File: src/rtl/coef_rom_arb_pkg.sv
// ============================================================================
// Module : coef_rom_arb_pkg
// Brief  : Shared types and default widths for the coefficient ROM arbiter.
// Rev    : 1.0  initial release
// ============================================================================
`default_nettype none

package coef_rom_arb_pkg;

    localparam int ADDR_W = 8;
    localparam int DATA_W = 16;
    localparam int LEN_W  = 8;

    typedef enum logic [0:0] {
        ST_IDLE   = 1'b0,
        ST_STREAM = 1'b1
    } state_e;

    typedef logic id_t;

endpackage

`default_nettype wire

File: src/rtl/coef_out_slice.sv
// ============================================================================
// Module : coef_out_slice
// Brief  : Registered valid/ready output stage carrying data, last flag and id.
// Rev    : 1.0  initial release
// ============================================================================
`default_nettype none

module coef_out_slice #(
    parameter int DATA_W = coef_rom_arb_pkg::DATA_W
) (
    input  logic                    clk,
    input  logic                    rst,
    input  logic                    i_load,
    input  logic                    i_clear,
    input  logic [DATA_W-1:0]       i_data,
    input  logic                    i_last,
    input  coef_rom_arb_pkg::id_t   i_id,
    input  logic                    i_ready,
    output logic [DATA_W-1:0]       o_data,
    output logic                    o_valid,
    output logic                    o_last,
    output coef_rom_arb_pkg::id_t   o_id,
    output logic                    o_can_load
);
    import coef_rom_arb_pkg::*;

    logic [DATA_W-1:0] r_data;
    logic              r_valid;
    logic              r_last;
    id_t               r_id;

    // The register may take a new word when empty or when its word leaves this cycle.
    assign o_can_load = !r_valid || i_ready;

    always_ff @(posedge clk) begin
        if (rst) begin
            r_data  <= '0;
            r_valid <= 1'b0;
            r_last  <= 1'b0;
            r_id    <= 1'b0;
        end else if (i_clear) begin
            r_valid <= 1'b0;
            r_last  <= 1'b0;
        end else if (i_load) begin
            r_data  <= i_data;
            r_valid <= 1'b1;
            r_last  <= i_last;
            r_id    <= i_id;
        end else if (i_ready) begin
            r_valid <= 1'b0;
        end
    end

    assign o_data  = r_data;
    assign o_valid = r_valid;
    assign o_last  = r_last;
    assign o_id    = r_id;

endmodule

`default_nettype wire

File: src/rtl/coef_rom_arbiter.sv
// ============================================================================
// Module : coef_rom_arbiter
// Brief  : Round-robin burst arbiter sharing one coefficient ROM between two
//          requesters. Optional abort input enabled by COEF_ROM_ARB_ABORT_EN.
// Rev    : 1.0  initial release
// ============================================================================
`default_nettype none

module coef_rom_arbiter #(
    parameter int ADDR_W = coef_rom_arb_pkg::ADDR_W,
    parameter int DATA_W = coef_rom_arb_pkg::DATA_W,
    parameter int LEN_W  = coef_rom_arb_pkg::LEN_W
) (
    input  logic              clk,
    input  logic              reset,
    input  logic              req0,
    input  logic              req1,
    input  logic [ADDR_W-1:0] start0,
    input  logic [ADDR_W-1:0] start1,
    input  logic [LEN_W-1:0]  len0,
    input  logic [LEN_W-1:0]  len1,
    output logic              gnt0,
    output logic              gnt1,
    output logic [ADDR_W-1:0] rom_address,
    input  logic [DATA_W-1:0] rom_data,
    output logic [DATA_W-1:0] out_data,
    output logic              out_valid,
    input  logic              out_ready,
    output logic              out_last,
    output logic              out_id,
`ifdef COEF_ROM_ARB_ABORT_EN
    input  logic              abort,
`endif
    output logic              busy
);
    import coef_rom_arb_pkg::*;

    localparam int CNT_W = LEN_W + 1;

    state_e            r_state;
    state_e            w_state_nxt;
    logic [ADDR_W-1:0] r_addr_q;
    logic [ADDR_W-1:0] r_addr_hold;
    logic [CNT_W-1:0]  r_rem_q;
    id_t               r_id_q;
    id_t               r_rr;
    logic              r_gnt0;
    logic              r_gnt1;

    logic              w_sel;
    logic [LEN_W-1:0]  w_len_sel;
    logic [CNT_W-1:0]  w_len_ext;
    logic              w_rem_one;
    logic              w_abort;
    logic              w_grant;
    logic              w_load;
    logic              w_clear;
    logic              w_can_load;

`ifdef COEF_ROM_ARB_ABORT_EN
    assign w_abort = abort;
`else
    assign w_abort = 1'b0;
`endif

    // Sole request wins; on a tie the round-robin pointer decides.
    assign w_sel     = (req0 && req1) ? r_rr : req1;
    assign w_len_sel = w_sel ? len1 : len0;
    assign w_len_ext = {(w_len_sel == '0), w_len_sel};
    assign w_rem_one = (r_rem_q == CNT_W'(1));

    always_comb begin
        w_state_nxt = r_state;
        w_grant     = 1'b0;
        w_load      = 1'b0;
        w_clear     = 1'b0;
        case (r_state)
            ST_IDLE: begin
                if (req0 || req1) begin
                    w_grant     = 1'b1;
                    w_state_nxt = ST_STREAM;
                end
            end
            ST_STREAM: begin
                if (w_abort) begin
                    w_clear     = 1'b1;
                    w_state_nxt = ST_IDLE;
                end else if (w_can_load) begin
                    w_load = 1'b1;
                    if (w_rem_one) begin
                        w_state_nxt = ST_IDLE;
                    end
                end
            end
            default: w_state_nxt = ST_IDLE;
        endcase
    end

    always_ff @(posedge clk) begin
        if (reset) begin
            r_state     <= ST_IDLE;
            r_addr_q    <= '0;
            r_addr_hold <= '0;
            r_rem_q     <= '0;
            r_id_q      <= 1'b0;
            r_rr        <= 1'b0;
            r_gnt0      <= 1'b0;
            r_gnt1      <= 1'b0;
        end else begin
            r_state <= w_state_nxt;
            r_gnt0  <= w_grant && !w_sel;
            r_gnt1  <= w_grant && w_sel;
            if (w_grant) begin
                r_addr_q <= w_sel ? start1 : start0;
                r_rem_q  <= w_len_ext;
                r_id_q   <= w_sel;
                r_rr     <= !w_sel;
            end else if (w_load) begin
                r_addr_q <= r_addr_q + ADDR_W'(1);
                r_rem_q  <= r_rem_q - CNT_W'(1);
            end
            // Remember the last streamed address so IDLE keeps it on the ROM pins.
            if (r_state == ST_STREAM) begin
                r_addr_hold <= r_addr_q;
            end
        end
    end

    coef_out_slice #(
        .DATA_W (DATA_W)
    ) u_out_slice (
        .clk        (clk),
        .rst        (reset),
        .i_load     (w_load),
        .i_clear    (w_clear),
        .i_data     (rom_data),
        .i_last     (w_rem_one),
        .i_id       (r_id_q),
        .i_ready    (out_ready),
        .o_data     (out_data),
        .o_valid    (out_valid),
        .o_last     (out_last),
        .o_id       (out_id),
        .o_can_load (w_can_load)
    );

    assign gnt0        = r_gnt0;
    assign gnt1        = r_gnt1;
    assign busy        = (r_state == ST_STREAM);
    assign rom_address = (r_state == ST_STREAM) ? r_addr_q : r_addr_hold;

endmodule

`default_nettype wire

File: config.mk
export PLATFORM = asap7
export DESIGN_NAME = coef_rom_arbiter
export DESIGN_NICKNAME = d
export VERILOG_FILES = /design/src/rtl/coef_rom_arb_pkg.sv /design/src/rtl/coef_out_slice.sv /design/src/rtl/coef_rom_arbiter.sv
export SDC_FILE = /design/constraint.sdc
export NUM_CORES = 1
export LEC_CHECK = 0
export ABC_AREA = 1
export BUFFER_PORTS_ARGS = -buffer_cell BUFx2_ASAP7_75t_R
export CAP_MARGIN = 20
export CORE_MARGIN = 1
export CORE_UTILIZATION = 50
export CORNER = TC
export CTS_CLUSTER_SIZE = 25
export DETAILED_ROUTE_END_ITERATION = 7
export PLACE_DENSITY_LB_ADDON = 0.08
export REMOVE_ABC_BUFFERS = 1
export SYNTH_ARGS = -nofsm -noshare
export SYNTH_HDL_FRONTEND = slang
export SYNTH_HIERARCHICAL = 1
export SYNTH_MINIMUM_KEEP_SIZE = 0
export SYNTH_SLANG_ARGS = --single-unit
File: constraint.sdc
# times in ps, capacitances in fF
create_clock -name clk -period 575 [get_ports clk]
set_input_delay 28.75 -clock clk [delete_from_list [all_inputs] [get_ports clk]]
set_output_delay 28.75 -clock clk [all_outputs]
set_load 2 [all_outputs]
==> key figures, run 1 <==
Power
  – Psw: 0.0000874 W
  – Logic pwr share: between 30% and 40%
  – Seq pwr share: 46.2%
  – Clock power share: roughly a fifth
  – Maximum vdd ir drop: between 1 and 1.5 mV
  – Static Leak: 41.9 nW
  – Power Dens Cells: 4780 mW/mm²
  – Internal power: 0.000167 W
  – Switching Share: 34.3%
  – Power Total: 0.000255 W

Clocking
  – H-tree depth: 2
  – TritonCTS clock tree: built
  – Clock transition at path regs: just under 50 ps
  – Clk sinks: 49
  – Clk Latency, worst-skew pair: between 50 and 60 ps
  – Max clock buf depth: 2
  – CTS resizes: 0
  – CTS Buf Count: 5
  – Clock Tree Root: BUFx2

Synth
  – Syn_area_per_cell: 0.130 µm²
  – Register area share after synthesis: 32.1%
  – Cell area after synthesis: between 40 and 50 µm²
  – Asr flop ratio synth: 0%
  – Yosys warning count: 33
  – Cells after Synth: ~340
  – Synth cell types: 31
  – Synthesis-stage register bit count: 49
  – Main flop type after synthesis: DFFHQNx1

Worst hold path
  – Hold Crit Class: in -> reg

Setup path
  – Max stage delay on crit path: roughly 110 ps
  – Top delay family on crit path: simple AND/OR/NAND/NOR gates
  – Reg2reg setup slack: 164 ps
  – Critical-path top delay cell: AND2x2
  – CP Capture Type: flop
  – CP Launch Type: flop
  – Register-to-Register Path Depth: 6
  – Worst path cell trace: INVx4 -> AND2x2 -> NOR2x2 -> INVx2 -> AOI21x1 -> NOR3x1
  – Crit path max fanout: 33
  – Critical Path RT: 617 ps
  – Critical R2R Capture: r_rem_q[5]$_SDFFE_PP0P_
  – WP data arrival: about 450 ps
  – Crit path kind: reg -> reg
  – Levels on crit path: 6
  – CP Launch Point: busy$_SDFF_PP0_
  – Worst r2r src: busy$_SDFF_PP0_
  – Critical Path End: r_rem_q[5]$_SDFFE_PP0P_
  – Buffer and inverter count on the worst path: 2

Final layout
  – Antenna fix cells: 0
  – Non-filler cells, final: between 500 and 600
  – NumNets Final: 499
  – Final Cell Area: 53.3 µm²
  – Layout cell share with drive strength beyond 1: 36.9%
  – Synth-to-layout area growth: 19.7%

Floorplan
  – Core area: 86.3 µm²
  – Die H: 11.4 µm
  – Starting Density: 51.6%
  – Die ar.: 131 µm²
  – Chip width: 11.4 µm
  – Core Rows: 34
  – I/O pin cnt: 83

Routing
  – Starting DRT DRC Count: 60
  – Drt via density: 6.14
  – Routed len/inst: between 1.5 and 2 µm
  – Routed WL: around 800 µm
  – Pre-antenna DRT Iters: 4
  – Detail Route Antenna Nets: 0
  – DRC: 0
  – Total number of vias: 3164

STA
  – Post-Route Setup TNS: 0 ps
  – Final worst-path cycle share: a little under three quarters
  – Final hold vios: 0
  – Max_slew headroom: a little under two fifths
  – Tmin final: 411 ps
  – Final Setup Violations: 0
  – Maximum clock frequency: 2430 MHz
  – Skew final: 7.14 ps
  – Hold Slack: 3.44 ps
  – Max Slew Vio Count: 0
  – Tightest Pin Transition: around 200 ps
  – RSZ-0062 raised after global routing: no

GRT
  – Vias in the first global route: 3165
  – First-pass GRT wire length: 1410 µm
  – Congestion Overflow GR: 0
  – GRT Total Usage: 7.93%
  – Largest net degree at the start of global routing: 36

Placed design
  – DP Area: 50.1 µm²
  – Hpwl dp: 620 µm
  – Number of port buffers: 82
  – Placed instance count: roughly 470
  – RePlAce Congestion: 0.548

Outcome
  – Status: complete, no violations

Run
  – Max-Cap Viols: 0
-- repair_timing --
action                                 4_1_cts  5_1_grt
setup buffers                                0        0
hold buffers                                32        1
endpoints found under the hold margin       25        1
-- power groups by stage --
stage          logic [W]  registers, W  clock network [W]
3_3_place_gp   0.0000783      0.000122                  0
4_1_cts        0.0000832      0.000118          0.0000551
5_1_grt        0.0000875      0.000118          0.0000574
3_5_place_dp   0.0000787      0.000122                  0
2_1_floorplan  0.0000597      0.000122                  0
6_report       0.0000831      0.000118          0.0000542
-- sequential cells by signal, indices dropped and copies added (netlist names) --
name and cells:
r_rem_q 9, gnt0 1, u_out_slice/o_valid 1, u_out_slice/o_data 16, u_out_slice/o_last 1, r_addr_q 8, gnt1 1, u_out_slice/o_id 1
busy 1, r_addr_hold 8, r_rr 1, r_id_q 1
-- worst min-delay path: cells and delay by family --
kind	cells	cell delay, ps
compound gates	2	20
buf+inv	2	34
-- how the worst min path moves through the flow --
stage,end,slack [ps],startpoint,depth (start not counted)
2_1_floorplan,r_rem_q[4]$_SDFFE_PP0P_,23,reset,1
3_3_place_gp,r_addr_q[3]$_SDFFE_PP0P_,54,start0[3],3
3_5_place_dp,r_addr_q[3]$_SDFFE_PP0P_,55,start0[3],3
4_1_cts,r_addr_q[7]$_SDFFE_PP0P_,2,start1[7],4
5_1_grt,r_addr_q[4]$_SDFFE_PP0P_,2,start1[4],4
6_report,r_addr_q[7]$_SDFFE_PP0P_,3,start1[7],4
-- area by class of cell --
type | count | area, µm²
Multi-Input combinational cell | 222 | 25.2
Inverter | 52 | 2.57
Timing Repair Buffer | 115 | 8.38
Fill cell | 507 | 33.0
Clock inverter | 1 | 0.102
Tap cell | 68 | 1.98
Tie cell | 1 | 0.0437
Clock buffer | 7 | 0.685
Sequential cell | 49 | 14.3
-- cell families after synthesis --
logic type | count (synthesis) | share of synthesized area (%)
compound gates | 117 | 30.0
simple gates | 102 | 25.6
buf+inv | 71 | 11.1
flops | 49 | 32.1
xor+xnor | 3 | 1.08
other cells | 1 | 0.0983
-- Yosys cell counts (2+ instances only) --
library cell	number	area, µm²
AND2x2	20	1.75
AND3x1	4	0.350
AND4x1	4	0.408
AO21x1	31	2.71
AOI21x1	36	4.20
AOI221x1	7	1.43
AOI22x1	3	0.437
BUFx12f	3	0.787
BUFx2	5	0.365
BUFx3	6	0.525
BUFx6f	4	0.583
DFFHQNx1	49	14.3
INVx1	46	2.01
INVx2	3	0.175
NAND2x1	21	1.84
NAND2x2	2	0.292
NAND3x1	27	4.33
NOR2x1	15	1.31
NOR2x2	3	0.437
NOR3x1	2	0.321
OA21x2	7	0.714
OAI21x1	32	3.73
OR3x1	3	0.262
XOR2x2	3	0.481
-- layer usage --
| metal | vias to the layer above | routed length [µm] | track usage [%] |
|---|---|---|---|
| M1 | 1340 | - | - |
| M2 | 1618 | 329 | 17.1 |
| M3 | 165 | 390 | 16.2 |
| M4 | 41 | 70 | 3.10 |
| M5 | 0 | 28 | 2.18 |
| M6 | 0 | 0 | 0 |
| M7 | - | 0 | 0 |
-- cell usage in the layout (no fill, tap or decap), drive strengths merged --
cell type	netlist	final
AND2	20	20
AND3	4	4
AND4	4	4
AO21	31	31
AOI21	36	36
AOI22	3	3
AOI221	7	7
BUF	19	122
DFFHQN	49	49
INV	52	53
NAND2	23	23
NAND3	27	27
NOR2	18	18
NOR3	2	2
OA21	7	7
OAI21	32	32
OAI22	1	1
OR2	1	1
OR3	3	3
TIELO	1	1
XOR2	3	3
-- per-stage QoR --
stage,worst slack (ps),utilization (%)
after floorplan,207,-
after global placement,172,58.1
after detailed placement,171,58.1
after CTS,162,61.7
after global routing,146,61.8
final,164,61.8
(Power assumes the default switching activity.)
==> inputs of run 2 (changes only) <==
==> constraint.sdc (replaced) <==
# times in ps, capacitances in fF
create_clock -name clk -period 370 [get_ports clk]
set_input_delay 18.5 -clock clk [delete_from_list [all_inputs] [get_ports clk]]
set_output_delay 18.5 -clock clk [all_outputs]
set_load 2 [all_outputs]
==> key figures, run 2 (synthesis results as in run 1) <==
STA
  – Hold Slack: -0.252 ps (-3.70 ps)
  – Maximum clock frequency: 2910 MHz (+20%)
  – Max_slew headroom: 63.0% (+25 points)
  – Post-Route Setup TNS: 0 ps (unchanged)
  – Tightest Pin Transition: 118 ps (-79.2 ps)
  – RSZ-0062 raised after global routing: no
  – Final worst-path cycle share: 92.9% (+21 points)
  – Tmin final: 344 ps (-67.4 ps)
  – Max Slew Vio Count: 0 (unchanged)
  – Final Setup Violations: 0 (unchanged)
  – Skew final: 5.52 ps (-1.62 ps)
  – Final hold vios: 2 (+2)

Routing
  – DRC: 0 (unchanged)
  – Routed len/inst: 1.56 µm (-1.7%)
  – Total number of vias: 3367 (+6.4%)
  – Starting DRT DRC Count: 68 (+13%)
  – Routed WL: 872 µm (+6.5%)
  – Detail Route Antenna Nets: 0 (unchanged)
  – Drt via density: 6.03 (-1.8%)
  – Pre-antenna DRT Iters: 4 (unchanged)

Clocking
  – Clock transition at path regs: 45 ps (-3 ps)
  – TritonCTS clock tree: built
  – Clk Latency, worst-skew pair: 58 ps (about the same)
  – H-tree depth: 2 (unchanged)
  – Post-CTS setup buffer count: 0 (unchanged)
  – Clock Tree Root: BUFx2
  – CTS Buf Count: 5 (unchanged)
  – Max clock buf depth: 2 (unchanged)
  – Clk sinks: 49 (unchanged)

Floorplan
  – Die ar.: 131 µm² (unchanged)
  – Starting Density: 51.6% (unchanged)
  – Chip width: 11.4 µm (unchanged)
  – Core Rows: 34 (unchanged)
  – Die H: 11.4 µm (unchanged)
  – I/O pin cnt: 83 (unchanged)
  – Core area: 86.3 µm² (unchanged)

Setup path
  – Crit path max fanout: 18 (-45%)
  – Crit path kind: reg -> reg
  – Worst path cell trace: INVx4 -> AND2x2 -> NOR2x2 -> AOI221x1 -> BUFx2 -> AOI21x1 -> BUFx2
  – CP Capture Type: flop
  – Top delay family on crit path: simple AND/OR/NAND/NOR gates
  – CP Launch Type: flop
  – Buffer and inverter count on the worst path: 3 (+1)
  – Critical-path top delay cell: DFFHQNx1
  – Critical Path RT: 418 ps (-198 ps)
  – Crit path top cell by count: BUFx2
  – Max stage delay on crit path: 88 ps (-21 ps)
  – WP data arrival: 392 ps (-61 ps)

Final layout
  – Most frequent cells in the layout: BUFx2 (159), DFFHQNx1 (49), INVx1 (46)
  – Layout cell share with drive strength beyond 1: 42.4% (+5.5 points)
  – Antenna fix cells: 0 (unchanged)
  – NumNets Final: 542 (+8.6%)
  – Post-route core utilization: 66.0% (+4.2 points)
  – Synth-to-layout area growth: 27.8%
  – Largest register FFs: 16 (unchanged)
  – Most common cell after layout, fill and taps aside: BUFx2

Outcome
  – Failing checks: hold timing
  – Status: finished with violations

Power
  – Psw: 0.000138 W (+58%)
  – Maximum vdd ir drop: 2.38 mV (+90%)
  – Power Dens Cells: 7670 mW/mm² (+60%)
  – Static Leak: 46.3 nW (+10%)
  – Switching Share: 31.7% (-2.6 points)
  – Logic pwr share: 31.5% (-1.1 points)
  – Clock power share: 26.5% (+5.2 points)
  – Internal power: 0.000298 W (+78%)
  – Seq pwr share: 41.9% (-4.3 points)

Placed design
  – RePlAce Congestion: 0.544 (-0.69%)
  – Number of port buffers: 82 (unchanged)
  – Hpwl dp: 645 µm (+4.1%)

GRT
  – Vias in the first global route: 3331 (+5.2%)
  – Congestion Overflow GR: 0 (unchanged)
  – First-pass GRT wire length: 1480 µm (+4.5%)
  – Largest net degree at the start of global routing: 20 (-44%)
  – GRT Total Usage: 8.34% (+0.41 points)

Run
  – Max-Cap Viols: 0 (unchanged)

Worst hold path
  – Hold Crit Class: in -> reg
## run 2: cell count changes in the layout (fill, tap and decap cells not counted), sizes merged
| cell | delta |
|---|---|
| BUF | +44 |
| INV | -1 |
## run 2: cell type report
class | count | area [µm²]
well taps | 68 | 1.98
repair buffers | 158 | 11.6
fillers | 486 | 29.3
clock buffers | 8 | 1.21
flip-flops and latches | 49 | 14.3
multi-input cells | 222 | 25.2
inverters | 52 | 2.57
tie cells | 1 | 0.0437
## run 2: worst reg2reg max path, stage delays in order (launching register included)
cell and delay, ps:
DFFHQNx1 88, INVx4 36, AND2x2 66, NOR2x2 59
AOI221x1 29, BUFx2 27, AOI21x1 11, BUFx2 19
## run 2: worst paths after layout
path	start	cells after the start	endpoint	slack (ps)
worst min register to register	u_out_slice/o_data[13]$_SDFFE_PP0P_	3	u_out_slice/o_data[13]$_SDFFE_PP0P_	62
worst min-delay path	reset	2	r_rem_q[4]$_SDFFE_PP0P_	-0.3
worst max register to register	busy$_SDFF_PP0_	7	r_addr_q[5]$_SDFFE_PP0P_	26
worst max-delay path	busy$_SDFF_PP0_	7	r_addr_q[5]$_SDFFE_PP0P_	26
## run 2: per-stage QoR
stage                     setup WS (ps)  hold slack, ps  instance area (µm²)  instances  power [W]
after floorplan                    1.87            13.2                 42.1        324   0.000282
after global placement             41.3            43.8                 50.4        478   0.000313
after detailed placement           35.2            44.0                 50.4        478   0.000313
after CTS                          30.3         0.00876                 56.7        555   0.000438
after global routing               10.1           0.766                 56.9        558   0.000449
final                              26.3          -0.252                 56.9        558   0.000436
## run 2: what timing repair did
item / 4_1_cts / 5_1_grt
resized for setup: 0 / 0
endpoints found under the hold margin: 27 / 3
hold buffers: 69 / 3
endpoints found under the setup margin: 0 / 0
## run 2: per-layer routing
| layer | vias to the layer above | track usage [%] | wire (µm) |
|---|---|---|---|
| M7 | - | 0 | 0 |
| M6 | 0 | 0 | 0 |
| M5 | 0 | 2.11 | 27 |
| M4 | 37 | 3.16 | 63 |
| M3 | 153 | 16.8 | 420 |
| M2 | 1751 | 18.5 | 360 |
| M1 | 1426 | - | - |
## run 2: power by group through the flow
stage / clock [W] / sequential [W] / combinational, W
floorplan: 0 / 0.000189 / 0.0000928
global placement: 0 / 0.000190 / 0.000122
detailed placement: 0 / 0.000190 / 0.000123
CTS: 0.000117 / 0.000183 / 0.000137
global route: 0.000121 / 0.000184 / 0.000145
finish: 0.000116 / 0.000183 / 0.000138
